### config.mk
export PLATFORM = asap7
export DESIGN_NAME = reg_window_ctrl_flat
export DESIGN_NICKNAME = d
export VERILOG_FILES = /design/src/rtl/reg_window_ctrl_if.sv /design/src/rtl/reg_window_ctrl.sv /design/src/flat_wrapper.sv
export SDC_FILE = /design/constraint.sdc
export NUM_CORES = 1
export LEC_CHECK = 0
export ABC_AREA = 1
export BUFFER_PORTS_ARGS = -buffer_cell BUFx2_ASAP7_75t_R
export CAP_MARGIN = 20
export CORE_MARGIN = 2
export CORE_UTILIZATION = 60
export CORNER = WC
export DETAILED_ROUTE_END_ITERATION = 6
export PLACE_DENSITY = 0.84
export SYNTH_ARGS = -nofsm -noshare
export SYNTH_HDL_FRONTEND = slang
export SYNTH_SLANG_ARGS = --single-unit
### constraint.sdc
# times in ps, capacitances in fF
create_clock -name i_clk -period 1500 [get_ports i_clk]
set_clock_uncertainty 5 [all_clocks]
set_input_delay 225 -clock i_clk [delete_from_list [all_inputs] [get_ports i_clk]]
set_output_delay 225 -clock i_clk [all_outputs]
set_load 2 [all_outputs]
### src/rtl/reg_window_ctrl_if.sv
// rtl/reg_window_ctrl_if.sv - decode/register-file bus for the register-window unit
//
// Purpose: bundles the decode-side requests and the register-file-side
// address/move controls of reg_window_ctrl.
// Modports:
//   master - decode/test side: drives rel_*, *_wen_in, call, rtn, call_off,
//            fault_clr; observes everything else.
//   slave  - reg_window_ctrl: consumes the requests, drives addresses,
//            gated enables, window-move controls, FP, stack status, fault.
interface reg_window_ctrl_if;
  logic [2:0] rel_rd;
  logic [2:0] rel_rs;
  logic [2:0] rel_rm;
  logic       rd_wen_in;
  logic       rs_wen_in;
  logic       call;
  logic       rtn;
  logic [2:0] call_off;
  logic       fault_clr;

  logic [6:0] rd_addr;
  logic [6:0] rs_addr;
  logic [6:0] rm_addr;
  logic [2:0] actual_rd;
  logic [2:0] actual_rs;
  logic [2:0] actual_rm;
  logic       rd_wen;
  logic       rs_wen;
  logic [6:0] new_fp;
  logic       fp_move;
  logic       fp_push_up;
  logic [6:0] fp;
  logic       stk_empty;
  logic       stk_full;
  logic       fault;
  logic [1:0] fault_code;

  modport master (
    output rel_rd, rel_rs, rel_rm, rd_wen_in, rs_wen_in,
           call, rtn, call_off, fault_clr,
    input  rd_addr, rs_addr, rm_addr, actual_rd, actual_rs, actual_rm,
           rd_wen, rs_wen, new_fp, fp_move, fp_push_up, fp,
           stk_empty, stk_full, fault, fault_code
  );

  modport slave (
    input  rel_rd, rel_rs, rel_rm, rd_wen_in, rs_wen_in,
           call, rtn, call_off, fault_clr,
    output rd_addr, rs_addr, rm_addr, actual_rd, actual_rs, actual_rm,
           rd_wen, rs_wen, new_fp, fp_move, fp_push_up, fp,
           stk_empty, stk_full, fault, fault_code
  );
endinterface

### src/rtl/reg_window_ctrl.sv
// rtl/reg_window_ctrl.sv - frame pointer and register-window address unit
//
// Purpose: holds the frame pointer for a 128-entry windowed register file,
// maps 3-bit window-relative register numbers to 7-bit absolute addresses,
// sequences CALL/RTN window moves with a return stack of call offsets, and
// flags illegal moves through a sticky fault.
// Ports:
//   i_clk    - clock, all state updates on the rising edge
//   i_rst_n  - asynchronous active-low reset
//   io_win   - reg_window_ctrl_if.slave: decode requests in; addresses,
//              gated write enables, New_FP/FP_move/FP_push_up, FP,
//              stack status and Fault/Fault_Code out
module reg_window_ctrl #(
  parameter int NREGS       = 128,
  parameter int WIN         = 8,
  parameter int STACK_DEPTH = 16
) (
  input  logic               i_clk,
  input  logic               i_rst_n,
  reg_window_ctrl_if.slave   io_win
);
  localparam int              PW       = $clog2(STACK_DEPTH);
  localparam int              CW       = $clog2(STACK_DEPTH + 1);
  localparam logic [7:0]      FP_MAX   = 8'(NREGS - WIN);
  localparam logic [CW-1:0]   CNT_FULL = CW'(STACK_DEPTH);

  logic [6:0]    r_fp;
  logic [CW-1:0] r_cnt;
  logic [2:0]    r_stk [STACK_DEPTH];
  logic          r_fault;
  logic [1:0]    r_fault_code;

  logic          w_empty;
  logic          w_full;
  logic [PW-1:0] w_top_idx;
  logic [2:0]    w_top;
  logic [7:0]    w_call_sum;
  logic          w_call_ok;
  logic          w_rtn_ok;
  logic          w_reject;
  logic [1:0]    w_code;
  logic [6:0]    w_new_fp;
  logic          w_move;
  logic          w_push_up;
  logic [2:0]    w_act_rs;
  logic          w_rd_wen;
  logic          w_rs_wen;

  assign w_empty    = (r_cnt == '0);
  assign w_full     = (r_cnt == CNT_FULL);
  assign w_top_idx  = PW'(r_cnt - CW'(1));
  assign w_top      = r_stk[w_top_idx];
  // One bit wider than FP so the range test sees the true sum.
  assign w_call_sum = {1'b0, r_fp} + {5'b0, io_win.call_off};

  assign w_call_ok = io_win.call & ~io_win.rtn & (io_win.call_off != 3'd0) &
                     (w_call_sum <= FP_MAX) & ~w_full;
  assign w_rtn_ok  = io_win.rtn & ~io_win.call & ~w_empty;
  assign w_reject  = (io_win.call | io_win.rtn) & ~w_call_ok & ~w_rtn_ok;

  // Cause priority: conflict, then offset/range, then full, then empty.
  always_comb begin
    w_code = 2'd3;
    if (io_win.call && io_win.rtn)
      w_code = 2'd3;
    else if (io_win.call && ((io_win.call_off == 3'd0) || (w_call_sum > FP_MAX)))
      w_code = 2'd1;
    else if (io_win.call)
      w_code = 2'd2;
  end

  always_comb begin
    w_new_fp  = r_fp;
    w_move    = 1'b0;
    w_push_up = 1'b0;
    w_act_rs  = io_win.rel_rs;
    w_rd_wen  = io_win.rd_wen_in;
    w_rs_wen  = io_win.rs_wen_in;
    if (w_call_ok) begin
      // Link write goes to the caller's window, so Rd stays enabled.
      w_new_fp = w_call_sum[6:0];
      w_move   = 1'b1;
      w_act_rs = io_win.call_off;
      w_rs_wen = 1'b0;
    end else if (w_rtn_ok) begin
      w_new_fp  = r_fp - {4'b0, w_top};
      w_move    = 1'b1;
      w_push_up = 1'b1;
      w_act_rs  = w_top;
      w_rd_wen  = 1'b0;
      w_rs_wen  = 1'b0;
    end else if (io_win.call || io_win.rtn) begin
      w_rd_wen = 1'b0;
      w_rs_wen = 1'b0;
    end
    // Keep the file quiet while reset is held.
    if (!i_rst_n) begin
      w_new_fp = 7'd0;
      w_move   = 1'b0;
      w_rd_wen = 1'b0;
      w_rs_wen = 1'b0;
    end
  end

  always_ff @(posedge i_clk or negedge i_rst_n) begin
    if (!i_rst_n) begin
      r_fp  <= 7'd0;
      r_cnt <= '0;
    end else if (w_call_ok) begin
      r_fp  <= w_new_fp;
      r_cnt <= r_cnt + CW'(1);
    end else if (w_rtn_ok) begin
      r_fp  <= w_new_fp;
      r_cnt <= r_cnt - CW'(1);
    end
  end

  // Stack contents need no reset: the count alone defines validity.
  always_ff @(posedge i_clk) begin
    if (w_call_ok)
      r_stk[r_cnt[PW-1:0]] <= io_win.call_off;
  end

  always_ff @(posedge i_clk or negedge i_rst_n) begin
    if (!i_rst_n) begin
      r_fault      <= 1'b0;
      r_fault_code <= 2'd0;
    end else if (w_reject) begin
      r_fault <= 1'b1;
      // First cause is kept; a same-cycle clear lets the new cause in.
      if (!r_fault || io_win.fault_clr)
        r_fault_code <= w_code;
    end else if (io_win.fault_clr) begin
      r_fault      <= 1'b0;
      r_fault_code <= 2'd0;
    end
  end

  assign io_win.rd_addr    = r_fp + {4'b0, io_win.rel_rd};
  assign io_win.rs_addr    = r_fp + {4'b0, io_win.rel_rs};
  assign io_win.rm_addr    = r_fp + {4'b0, io_win.rel_rm};
  assign io_win.actual_rd  = io_win.rel_rd;
  assign io_win.actual_rs  = w_act_rs;
  assign io_win.actual_rm  = io_win.rel_rm;
  assign io_win.rd_wen     = w_rd_wen;
  assign io_win.rs_wen     = w_rs_wen;
  assign io_win.new_fp     = w_new_fp;
  assign io_win.fp_move    = w_move;
  assign io_win.fp_push_up = w_push_up;
  assign io_win.fp         = r_fp;
  assign io_win.stk_empty  = w_empty;
  assign io_win.stk_full   = w_full;
  assign io_win.fault      = r_fault;
  assign io_win.fault_code = r_fault_code;
endmodule

### src/flat_wrapper.sv
// flat-port wrapper written by rule: the top's interface ports become plain ports
module reg_window_ctrl_flat 
#(
  parameter int NREGS       = 128,
  parameter int WIN         = 8,
  parameter int STACK_DEPTH = 16
)
  (i_clk, i_rst_n, io_win_rel_rd, io_win_rel_rs, io_win_rel_rm, io_win_rd_wen_in, io_win_rs_wen_in, io_win_call, io_win_rtn, io_win_call_off, io_win_fault_clr, io_win_rd_addr, io_win_rs_addr, io_win_rm_addr, io_win_actual_rd, io_win_actual_rs, io_win_actual_rm, io_win_rd_wen, io_win_rs_wen, io_win_new_fp, io_win_fp_move, io_win_fp_push_up, io_win_fp, io_win_stk_empty, io_win_stk_full, io_win_fault, io_win_fault_code);
  reg_window_ctrl_if io_win_i ();
  input  logic i_clk;
  input  logic i_rst_n;
  input wire logic [$bits(io_win_i.rel_rd)-1:0] io_win_rel_rd;
  input wire logic [$bits(io_win_i.rel_rs)-1:0] io_win_rel_rs;
  input wire logic [$bits(io_win_i.rel_rm)-1:0] io_win_rel_rm;
  input wire logic [$bits(io_win_i.rd_wen_in)-1:0] io_win_rd_wen_in;
  input wire logic [$bits(io_win_i.rs_wen_in)-1:0] io_win_rs_wen_in;
  input wire logic [$bits(io_win_i.call)-1:0] io_win_call;
  input wire logic [$bits(io_win_i.rtn)-1:0] io_win_rtn;
  input wire logic [$bits(io_win_i.call_off)-1:0] io_win_call_off;
  input wire logic [$bits(io_win_i.fault_clr)-1:0] io_win_fault_clr;
  output wire logic [$bits(io_win_i.rd_addr)-1:0] io_win_rd_addr;
  output wire logic [$bits(io_win_i.rs_addr)-1:0] io_win_rs_addr;
  output wire logic [$bits(io_win_i.rm_addr)-1:0] io_win_rm_addr;
  output wire logic [$bits(io_win_i.actual_rd)-1:0] io_win_actual_rd;
  output wire logic [$bits(io_win_i.actual_rs)-1:0] io_win_actual_rs;
  output wire logic [$bits(io_win_i.actual_rm)-1:0] io_win_actual_rm;
  output wire logic [$bits(io_win_i.rd_wen)-1:0] io_win_rd_wen;
  output wire logic [$bits(io_win_i.rs_wen)-1:0] io_win_rs_wen;
  output wire logic [$bits(io_win_i.new_fp)-1:0] io_win_new_fp;
  output wire logic [$bits(io_win_i.fp_move)-1:0] io_win_fp_move;
  output wire logic [$bits(io_win_i.fp_push_up)-1:0] io_win_fp_push_up;
  output wire logic [$bits(io_win_i.fp)-1:0] io_win_fp;
  output wire logic [$bits(io_win_i.stk_empty)-1:0] io_win_stk_empty;
  output wire logic [$bits(io_win_i.stk_full)-1:0] io_win_stk_full;
  output wire logic [$bits(io_win_i.fault)-1:0] io_win_fault;
  output wire logic [$bits(io_win_i.fault_code)-1:0] io_win_fault_code;
  assign io_win_i.rel_rd = io_win_rel_rd;
  assign io_win_i.rel_rs = io_win_rel_rs;
  assign io_win_i.rel_rm = io_win_rel_rm;
  assign io_win_i.rd_wen_in = io_win_rd_wen_in;
  assign io_win_i.rs_wen_in = io_win_rs_wen_in;
  assign io_win_i.call = io_win_call;
  assign io_win_i.rtn = io_win_rtn;
  assign io_win_i.call_off = io_win_call_off;
  assign io_win_i.fault_clr = io_win_fault_clr;
  assign io_win_rd_addr = io_win_i.rd_addr;
  assign io_win_rs_addr = io_win_i.rs_addr;
  assign io_win_rm_addr = io_win_i.rm_addr;
  assign io_win_actual_rd = io_win_i.actual_rd;
  assign io_win_actual_rs = io_win_i.actual_rs;
  assign io_win_actual_rm = io_win_i.actual_rm;
  assign io_win_rd_wen = io_win_i.rd_wen;
  assign io_win_rs_wen = io_win_i.rs_wen;
  assign io_win_new_fp = io_win_i.new_fp;
  assign io_win_fp_move = io_win_i.fp_move;
  assign io_win_fp_push_up = io_win_i.fp_push_up;
  assign io_win_fp = io_win_i.fp;
  assign io_win_stk_empty = io_win_i.stk_empty;
  assign io_win_stk_full = io_win_i.stk_full;
  assign io_win_fault = io_win_i.fault;
  assign io_win_fault_code = io_win_i.fault_code;
  reg_window_ctrl #(.NREGS(NREGS), .WIN(WIN), .STACK_DEPTH(STACK_DEPTH)) u_core (.i_clk(i_clk), .i_rst_n(i_rst_n), .io_win(io_win_i));
endmodule
# --- Yosys cells after proc, flatten, opt, wreduce, memory -nomap -nowiden ---
# Memories as Yosys holds them, arrays and structs flattened.
# Cells that the tools add are included.
word_totals:
  regBits: 15
  ram_bits: 48
  memories: 1
  out_inout_bits: 53
op_classes:
  order_cmp: 2
  reduce_logical: 12
  n_mux: 31
  bitwise_logic: 15
  n_eq_ne: 2
  n_addsub: 7
memory_table:
  columns: ["memory", "depth", "width", "read_ports", "rd_clocked_by_memory_dff", "wr", "line", "source"]
  rows:
  - ["u_core.r_stk", 16, 3, 1, 0, 1, "reg_window_ctrl.sv:29", "logic [2:0] r_stk [STACK_DEPTH];"]
ops:
  columns: ["cell", "n"]
  rows:
  - ["two-way mux 7 bit", 5]
  - ["adder 7 x 3 -> 7 bit", 3]
  - ["two-way mux 1 bit", 17]
  - ["two-way mux 2 bit", 5]
  - ["two-way mux 5 bit", 2]
  - ["adder 7 x 3 -> 8 bit", 1]
  - ["AND 1 bit", 8]
  - ["greater-than comparator 8 x 7 -> 1 bit (second input constant)", 1]
  - ["less-or-equal comparator 8 x 7 -> 1 bit (second input constant)", 1]
  - ["subtractor 7 x 3 -> 7 bit", 1]
  - ["two-way mux 3 bit", 2]
  - ["inverter 1 bit", 6]
  - ["adder 5 x 1 -> 5 bit (second input constant)", 1]
  - ["equality test 5 bit (second input constant)", 1]
  - ["zero test 5 bit", 1]
  - ["subtractor 5 x 1 -> 5 bit (second input constant)", 1]
  - ["nonzero test 2 bit", 2]
  - ["zero test 3 bit", 1]
  - ["logical OR 1 bit", 3]
  - ["nonzero test 3 bit", 1]
  - ["logical AND 1 bit", 2]
  - ["!= test 2 bit (second input constant)", 1]
  - ["AND reduction 2 bit", 1]
  - ["zero test 1 bit", 1]
  - ["OR 1 bit", 1]

# --- Logic depth before layout (Yosys ltp) ---
# Gate-level depths: netlist (run 1).
logic_depth:
  word_depth: 10
  mapped_depth: 19
  mapped_depth_nobuf: 18

# --- Worst setup path after synthesis (run 1) ---
# Ideal clock, no wire load.
synth_timing:
  path_type: "input to output"
  start: "input io_win_call_off[0]"
  end: "output io_win_new_fp[0]"
  path_buffers: 2
  t_arrival_ps: 754.8
  slack_ps: 515.2
  required_ps: 1270.0
  stages: 14
  cell_sequence: "BUFx3 -> NAND2x2 -> FAx1 -> NOR2x1 -> AOI21x1 -> OAI21x1 -> OAI21x1 -> NOR2x2 -> NAND2x2 -> BUFx2 -> OAI21x1 -> AOI21x1 -> OAI21x1 -> INVx1"
synth_between:
  elab_chain_cells: 6
  word_cells_on_any_way: 8
synth_lines:
  columns: ["item", "line", "source"]
  rows:
  - ["start: declaration", "flat_wrapper.sv:19", "input wire logic [$bits(io_win_i.call_off)-1:0] io_win_call_off;"]
  - ["adder 7 x 3 -> 8 bit / nonzero test 3 bit (equally long branches)", "reg_window_ctrl.sv:54, reg_window_ctrl.sv:56", null]
  - ["less-or-equal comparator 8 x 7 -> 1 bit / AND 1 bit (equally long branches)", "reg_window_ctrl.sv:57, reg_window_ctrl.sv:56", null]
  - ["AND 1 bit", "reg_window_ctrl.sv:56", "assign w_call_ok = io_win.call & ~io_win.rtn & (io_win.call_off != 3'd0) &"]
  - ["AND 1 bit", "reg_window_ctrl.sv:57", "(w_call_sum <= FP_MAX) & ~w_full;"]
  - ["two-way mux 7 bit (*)", "reg_window_ctrl.sv:79", "if (w_call_ok) begin"]
  - ["two-way mux 7 bit (*)", "reg_window_ctrl.sv:97", "if (!i_rst_n) begin"]
  - ["end: declaration", "flat_wrapper.sv:29", "output wire logic [$bits(io_win_i.new_fp)-1:0] io_win_new_fp;"]
# Every way passes the cells marked *; elsewhere a longest branch is shown, timed or not.

# --- Worst setup path after layout (run 1) ---
layout_timing:
  start: "register u_core.r_cnt[0]"
  end: "output io_win_new_fp[6]"
layout_between:
  elab_chain_cells: 6
  word_cells_on_any_way: 12
layout_lines:
  columns: ["item", "line", "source"]
  rows:
  - ["start: declaration", "reg_window_ctrl.sv:28", "logic [CW-1:0] r_cnt;"]
  - ["start signal: assignment", "reg_window_ctrl.sv:111", "r_cnt <= r_cnt + CW'(1);"]
  - ["start signal: assignment", "reg_window_ctrl.sv:114", "r_cnt <= r_cnt - CW'(1);"]
  - ["subtractor 5 x 1 -> 5 bit / zero test 5 bit (equally long branches)", "reg_window_ctrl.sv:51, reg_window_ctrl.sv:49", null]
  - ["memory read (16 x 3 bit) / inverter 1 bit (equally long branches)", null, null]
  - ["subtractor 7 x 3 -> 7 bit / AND 1 bit (equally long branches)", "reg_window_ctrl.sv:86, reg_window_ctrl.sv:58", null]
  - ["two-way mux 7 bit", "reg_window_ctrl.sv:85", "end else if (w_rtn_ok) begin"]
  - ["two-way mux 7 bit (*)", "reg_window_ctrl.sv:79", null]
  - ["two-way mux 7 bit (*)", "reg_window_ctrl.sv:97", null]
# Marked as above.

==> results of run 1 <==
per-stage QoR:
stage | std cells | hold slack [ps]
floorplan | 523 | 82.3
global placement | 639 | 86.2
detailed placement | 639 | 87.9
CTS | 655 | 86.5
global route | 655 | 89.2
finish | 655 | 86.3
report_power, final:
| group | switching (mW) | internal, mW |
|---|---|---|
| logic | 0.0997 | 0.0914 |
| registers | 0.0228 | 0.0703 |
| clock network | 0.0156 | 0.0136 |
worst max path at each step:
stage	from	endpoint	slack, ps	cells past startpoint
after detailed placement	io_win_call_off[1]	io_win_new_fp[1]	356	13
after CTS	u_core.r_cnt[0]	io_win_new_fp[6]	258	16
final	u_core.r_cnt[0]	io_win_new_fp[6]	250	16
after floorplan	io_win_call_off[0]	io_win_new_fp[0]	515	14
after global routing	u_core.r_cnt[0]	io_win_new_fp[6]	207	16
after global placement	io_win_call_off[1]	io_win_new_fp[1]	367	13
placed cells by master, fill, tap and decap left out, types with 2 or more instances in the layout:
cell type    Yosys  final
AND2x2          13     13
AND3x1          13     13
AO21x1          54     54
AO221x1          2      2
AOI21x1         17     17
BUFx2           20     81
DFFASRHQNx1     15     15
DFFHQNx1        48     48
FAx1             8      8
INVx1           56     56
INVx2            3      3
INVx3            0      3
INVx5            1      2
NAND2x1         34     34
NAND2x2          4      4
NAND3x1          2      2
NOR2x1          99     99
NOR3x1          11     11
OA211x2          4      4
OA21x2          17     17
OA22x2           2      2
OAI21x1         19     19
OAI22x1         11     11
OR3x1            6      6
TIEHIx1          1     15
XNOR2x2          5      5
XOR2x2          23     23
layout make-up:
| type | instances | area, um2 |
|---|---|---|
| repair buffers | 72 | 5.25 |
| flip-flops and latches | 63 | 19.7 |
| clock buffers | 11 | 1.30 |
| inverters | 62 | 2.96 |
| tie cells | 15 | 0.656 |
| clock inverters | 5 | 0.437 |
| well taps | 74 | 2.16 |
| fillers | 522 | 31.2 |
| multi-input cells | 353 | 37.8 |
sequential cells by signal, summed over array words and instances, names as in the netlist:
name / cells
u_core.r_cnt: 5
u_core.io_win.fp: 7
u_core.io_win.fault: 1
u_core.r_stk: 48
u_core.io_win.fault_code: 2
routing by layer:
metal | part of all wire (%) | wire (um) | track usage (%) | vias to the layer above
M7 | 0.22 | 3 | 0.167 | -
M6 | 0 | 0 | 0 | 2
M5 | 4.3 | 59 | 2.61 | 2
M4 | 11 | 157 | 2.31 | 84
M3 | 49 | 680 | 16.1 | 319
M2 | 35 | 477 | 18.2 | 2405
M1 | - | - | - | 1728
cell families (layout without fill, tap and decap cells):
| family | Yosys count | in the layout |
|---|---|---|
| fa+ha+maj | 8 | 8 |
| compound gates | 130 | 130 |
| buf+inv | 92 | 150 |
| xor+xnor | 29 | 29 |
| flops | 63 | 63 |
| simple gates | 186 | 186 |
| other cells | 1 | 15 |
==> flow_summary.rst, run 1 <==
.. list-table::
   :header-rows: 1

   * - Metric
     - Value
   * - Outcome
     - finished, final reports clean
   * - Count of cells resized by post-cts repair
     - 0
   * - Synth cell count leaders
     - NOR2x1, INVx1, AO21x1
   * - Family with the most delay on the worst path
     - simple AND/OR/NAND/NOR gates
   * - Warnings from Yosys
     - 1
   * - CP startpoint kind
     - register
   * - Post-synthesis area per instance
     - 0.124 um2
   * - Cell with the most instances after synthesis
     - NOR2x1
   * - Chain of cells forming the critical path
     - BUFx2 > NAND2x1 > NOR2x1 > XOR2x2 > INVx1 > OA211x2 > NOR2x1 > FAx1 > AO21x1 > NAND3x1 > AOI21x1 > INVx1 > NAND2x1 > NAND2x1 > INVx1 > BUFx2
   * - Overall fraction of global-route tracks in use
     - 8.10%
   * - Worst endpoint data arrival time
     - 1020 ps
   * - Diodes inserted
     - 0
   * - Via count
     - 4540
   * - Final Hold Vio Count
     - 0
   * - Final RePlAce weighted congestion
     - 0.596
   * - DRT iter0 DRCs
     - 96
   * - Top-area cell type share of the netlist area
     - 22.2%
   * - Max Cap Viol
     - 0
   * - Synthesized instance count
     - 509
   * - Slew Viols, Final
     - 0
   * - Worst min path class
     - register to register
   * - Number of CTS-inserted buffers
     - 9
   * - Async set or reset register ratio after synthesis
     - 23.8%
   * - DIE HEIGHT
     - 14.3 um
   * - Minimum clock period
     - 1250 ps
   * - Least-Margin Pin Slew
     - 257 ps
   * - Crit Path Class
     - register to primary output
   * - Crit path setup slack, layout
     - 250 ps
   * - Synthesized cell area
     - 63.1 um2
   * - Maximum number of pins on one net before global-route repair
     - 23
   * - Endpoint of the worst hold path
     - u_core.io_win.fault
   * - Hold-critical path depth
     - 1
   * - Setup TNS
     - 0 ps
   * - Clk sink count
     - 63
   * - Synth Flop Type
     - DFFHQNx1
   * - Die X-Extent
     - 14.3 um
   * - Reg2reg setup slack
     - 581 ps
   * - Register bit count reported by yosys
     - 63
   * - Via count of the first global-routing pass
     - 4247
   * - Number of setup violations in the final report
     - 0
   * - Floorplan Core Area
     - 101 um2
   * - Area growth syn-to-layout
     - 11.3%
   * - Number of buffers and inverters on the critical path
     - 5
   * - Average vias per placed instance
     - 6.93
   * - Register-to-Register Path Depth
     - 11
   * - Final routed wire length divided by cell count
     - 2.10 um
   * - Antenna violation net count after detailed routing
     - 0
   * - Clock Latency Late Sink
     - 100 ps
   * - Number of remaining DRC errors
     - 0
   * - Dominant cells by area after synthesis
     - DFFHQNx1, NOR2x1, DFFASRHQNx1, AO21x1, XOR2x2
   * - Fraction of the mapped netlist area in adder cells
     - 2.59%
   * - Pleak
     - 704 nW
   * - Placement-stage cell area
     - 68.5 um2
   * - Sum of overflow across all layers after global routing
     - 0
   * - Max-slew headroom
     - 19.6%
   * - Simple-gate share of the synthesized area
     - 27.9%
   * - Largest area contributor in the synthesized netlist
     - DFFHQNx1
   * - Post-CTS Repair Setup Buffers
     - 0
   * - Overall Power
     - 0.314 mW
   * - Dominant combinational cell family by area after synthesis
     - simple AND/OR/NAND/NOR gates
   * - Total iterations of the first detailed-routing run
     - 4
   * - Power density of the placed cells
     - 4470 mW/mm2
   * - Area of the die
     - 203 um2
   * - Post-route design area
     - 70.2 um2
   * - Wire length of the first global-routing pass
     - 2170 um
   * - Routed wire length
     - 1380 um
   * - Site Rows
     - 37
   * - Worst r2r dst
     - u_core.r_cnt[4]
   * - Complex-gate fraction of the synthesized area
     - 22.0%
   * - Layout Nets
     - 603
   * - Post-layout util
     - 69.2%
   * - Final worst-path cycle share
     - 83.3%
   * - Clock tree from TritonCTS
     - done
   * - Launch point of the worst hold path
     - u_core.io_win.fault
   * - CTS Root Buffer Type
     - BUFx2
   * - Achievable Freq
     - 800 MHz
   * - Post-placement worst setup slack
     - 356 ps
   * - H-tree depth reported by CTS
     - 3
   * - Unrepaired setup endpoints after global routing
     - no
   * - Area share of xor/xnor cells in the synthesized design
     - 7.40%
   * - Sequential element share of the synthesized area
     - 31.2%
   * - Placed wire-length estimate
     - 1090 um
   * - Ratio of cells with drive above 1 in the final layout
     - 28.6%
   * - Endpoint class of the critical path
     - primary output
   * - Maximum vdd ir drop
     - 1470 uV
   * - Starting density of the core
     - 62.2%
   * - Post-CTS Hold Buffers
     - 0
   * - Register clock-pin slew on the reported worst setup and hold paths
     - 56 ps
   * - I/O pin total
     - 72
   * - RR Startpoint
     - u_core.r_cnt[0]
   * - Unique masters post-synth
     - 40
   * - Worst-case clock buffer depth
     - 2
   * - Endpoint required time on the critical path
     - 1270 ps
   * - Number of buffers inserted by port buffering
     - 71
   * - Longest individual stage delay on the worst path
     - 145 ps
   * - Worst Path Max Fanout
     - 14
   * - Library cell contributing the largest single delay on the critical path
     - DFFASRHQNx1
Note: power is estimated with default switching activity, not from simulation.
==> run 2: changes to the inputs <==
--- a/config.mk
+++ b/config.mk
@@ -9,10 +9,10 @@
 export BUFFER_PORTS_ARGS = -buffer_cell BUFx2_ASAP7_75t_R
 export CAP_MARGIN = 20
 export CORE_MARGIN = 2
-export CORE_UTILIZATION = 60
+export CORE_UTILIZATION = 53
 export CORNER = WC
 export DETAILED_ROUTE_END_ITERATION = 6
-export PLACE_DENSITY = 0.84
+export PLACE_DENSITY = 0.79
 export SYNTH_ARGS = -nofsm -noshare
 export SYNTH_HDL_FRONTEND = slang
 export SYNTH_SLANG_ARGS = --single-unit
==> constraint.sdc (replaced) <==
# times in ps, capacitances in fF
create_clock -name i_clk -period 1048 [get_ports i_clk]
set_clock_uncertainty 5 [all_clocks]
set_input_delay 157.2 -clock i_clk [delete_from_list [all_inputs] [get_ports i_clk]]
set_output_delay 157.2 -clock i_clk [all_outputs]
set_load 2 [all_outputs]
==> flow_summary.rst, run 2 (synthesis gave the netlist of run 1 again) <==
.. list-table::
   :header-rows: 1

   * - Metric
     - Value
   * - Outcome
     - finished, final reports clean
   * - Power density of the placed cells
     - 6330 mW/mm2
   * - Worst endpoint data arrival time
     - 834 ps
   * - Switching component of the power
     - 0.197 mW
   * - Endpoint class of the critical path
     - primary output
   * - Maximum vdd ir drop
     - 2500 uV
   * - Combinational share of power
     - 62.2%
   * - Ratio of cells with drive above 1 in the final layout
     - 30.4%
   * - Diodes inserted
     - 0
   * - Slew Viols, Final
     - 0
   * - Max Cap Viol
     - 0
   * - Share of power burned in registers
     - 28.3%
   * - Site Rows
     - 39
   * - Cell Int Power
     - 0.255 mW
   * - Floorplan Core Area
     - 114 um2
   * - Crit Path Class
     - register to primary output
   * - Unrepaired setup endpoints after global routing
     - no
   * - Leading cell type in the layout, fill and taps excluded
     - NOR2x1
   * - Final-layout fill cell count
     - 584
   * - CP startpoint kind
     - register
   * - Maximum number of pins on one net before global-route repair
     - 23
   * - I/O pin total
     - 72
   * - Final worst-path cycle share
     - 95.0%
   * - Clock Latency Late Sink
     - 93 ps
   * - Wire length the detailed router placed on M2
     - 497 um
   * - Final RePlAce weighted congestion
     - 0.595
   * - Achievable Freq
     - 1000 MHz
   * - Endpoint required time on the critical path
     - 886 ps
   * - Post-CTS Hold Buffers
     - 0
   * - Via count of the first global-routing pass
     - 4142
   * - Highest-count cells in the layout ignoring fill and taps
     - NOR2x1, BUFx2, INVx1
   * - DRT iter0 DRCs
     - 109
   * - Layout Nets
     - 615
   * - CTS Root Buffer Type
     - BUFx4
   * - Worst-case clock buffer depth
     - 2
   * - Starting density of the core
     - 55.2%
   * - Max reg flops
     - 48
   * - Amount of wire on M4 after detailed routing
     - 134 um
   * - Die X-Extent
     - 14.9 um
   * - Least-Margin Pin Slew
     - 166 ps
   * - M3 Wirelength
     - 670 um
   * - Total iterations of the first detailed-routing run
     - 4
   * - Placed wire-length estimate
     - 1080 um
   * - Minimum clock period
     - 996 ps
   * - Post-layout util
     - 62.7%
   * - Worst Path Max Fanout
     - 19
   * - Switching share of total power
     - 43.5%
   * - Final Hold Vio Count
     - 0
   * - Number of CTS-inserted buffers
     - 9
   * - Max-slew headroom
     - 48.1%
   * - Overall Power
     - 0.454 mW
   * - Area growth syn-to-layout
     - 13.6%
   * - Average vias per placed instance
     - 6.81
   * - Clock tree from TritonCTS
     - done
   * - Antenna violation net count after detailed routing
     - 0
   * - Overall fraction of global-route tracks in use
     - 7.36%
   * - Clk sink count
     - 63
   * - Clock power share
     - 9.5%
   * - Routed wire length
     - 1360 um
   * - Wire length of the first global-routing pass
     - 2160 um
   * - Reg2reg setup slack
     - 234 ps
   * - H-tree depth reported by CTS
     - 3
   * - Worst min path class
     - input pin to register
   * - DIE HEIGHT
     - 14.9 um
   * - Final routed wire length divided by cell count
     - 2.03 um
   * - Number of remaining DRC errors
     - 0
   * - Via count
     - 4572
   * - Number of buffers inserted by port buffering
     - 71
   * - Setup TNS
     - 0 ps
   * - Register clock-pin slew on the reported worst setup and hold paths
     - 36 ps
   * - Sum of overflow across all layers after global routing
     - 0
   * - Area of the die
     - 222 um2
   * - Pleak
     - 721 nW
   * - Number of setup violations in the final report
     - 0
-- run 2: final cells by class --
class	instances	area (um2)	share of cell area [%]
Inverter	62	2.97	4.15
Tie cell	15	0.656	0.916
Clock inverter	5	0.671	0.936
Multi-Input combinational cell	353	37.8	52.8
Sequential cell	63	19.7	27.5
Timing Repair Buffer	84	6.23	8.69
Clock buffer	11	1.33	1.85
Tap cell	78	2.27	3.18
-- run 2: power groups by stage --
stage | registers, mW | logic, mW | clock network, mW
after floorplan | 0.121 | 0.241 | 0
after detailed placement | 0.133 | 0.276 | 0
final | 0.128 | 0.282 | 0.0430
after global placement | 0.134 | 0.273 | 0
after global routing | 0.130 | 0.296 | 0.0453
after CTS | 0.130 | 0.279 | 0.0432
-- run 2: per-layer routing --
layer | up-vias | part of all wire, % | track usage (%)
M7 | - | 0 | 0
M6 | 0 | 0 | 0
M2 | 2446 | 36 | 17.0
M1 | 1752 | - | -
M4 | 69 | 9.8 | 1.76
M5 | 2 | 4.4 | 2.63
M3 | 303 | 49 | 14.4
-- run 2: path summary, 6_finish.rpt --
path | start | end | cells past startpoint
worst min-delay path | io_win_fault_clr | u_core.io_win.fault | 2
worst max-delay path | u_core.io_win.fp[0] | io_win_new_fp[1] | 14
worst max register to register | u_core.io_win.fp[0] | u_core.io_win.fault_code[1] | 14
max in group asynchronous | i_rst_n | u_core.r_cnt[0] | 1
min in group asynchronous | i_rst_n | u_core.io_win.fp[2] | 1
worst min register to register | u_core.io_win.fault | u_core.io_win.fault | 1
-- run 2: timing repair --
| item | CTS | global route |
|---|---|---|
| setup buffers | 2 | 2 |
| hold endpoints to repair | 0 | 0 |
| resized for setup | 0 | 2 |
| setup endpoints to repair | 1 | 4 |
-- run 2: critical path: stages (launching register included) --
cell,delay (ps)
DFFASRHQNx1,85
BUFx3,38
INVx8,17
NAND2x2,26
FAx1,105
NOR2x1,48
AOI21x1,27
OAI21x1,22
OAI21x1,34
NOR2x2,44
NAND2x2,86
NAND2x2,76
INVx5,39
AOI221x1,35
BUFx2,50
-- run 2: per-stage QoR --
| step | instances | setup slack, ps | instance area (um2) | hold slack, ps |
|---|---|---|---|---|
| after floorplan | 523 | 199 | 63.7 | 82.3 |
| after global placement | 651 | 95.5 | 69.2 | 86.1 |
| after detailed placement | 651 | 87.9 | 69.2 | 86.7 |
| after CTS | 669 | 5.80 | 71.3 | 70.5 |
| after global routing | 671 | 9.68 | 71.6 | 66.5 |
| final | 671 | 52.3 | 71.6 | 71.8 |
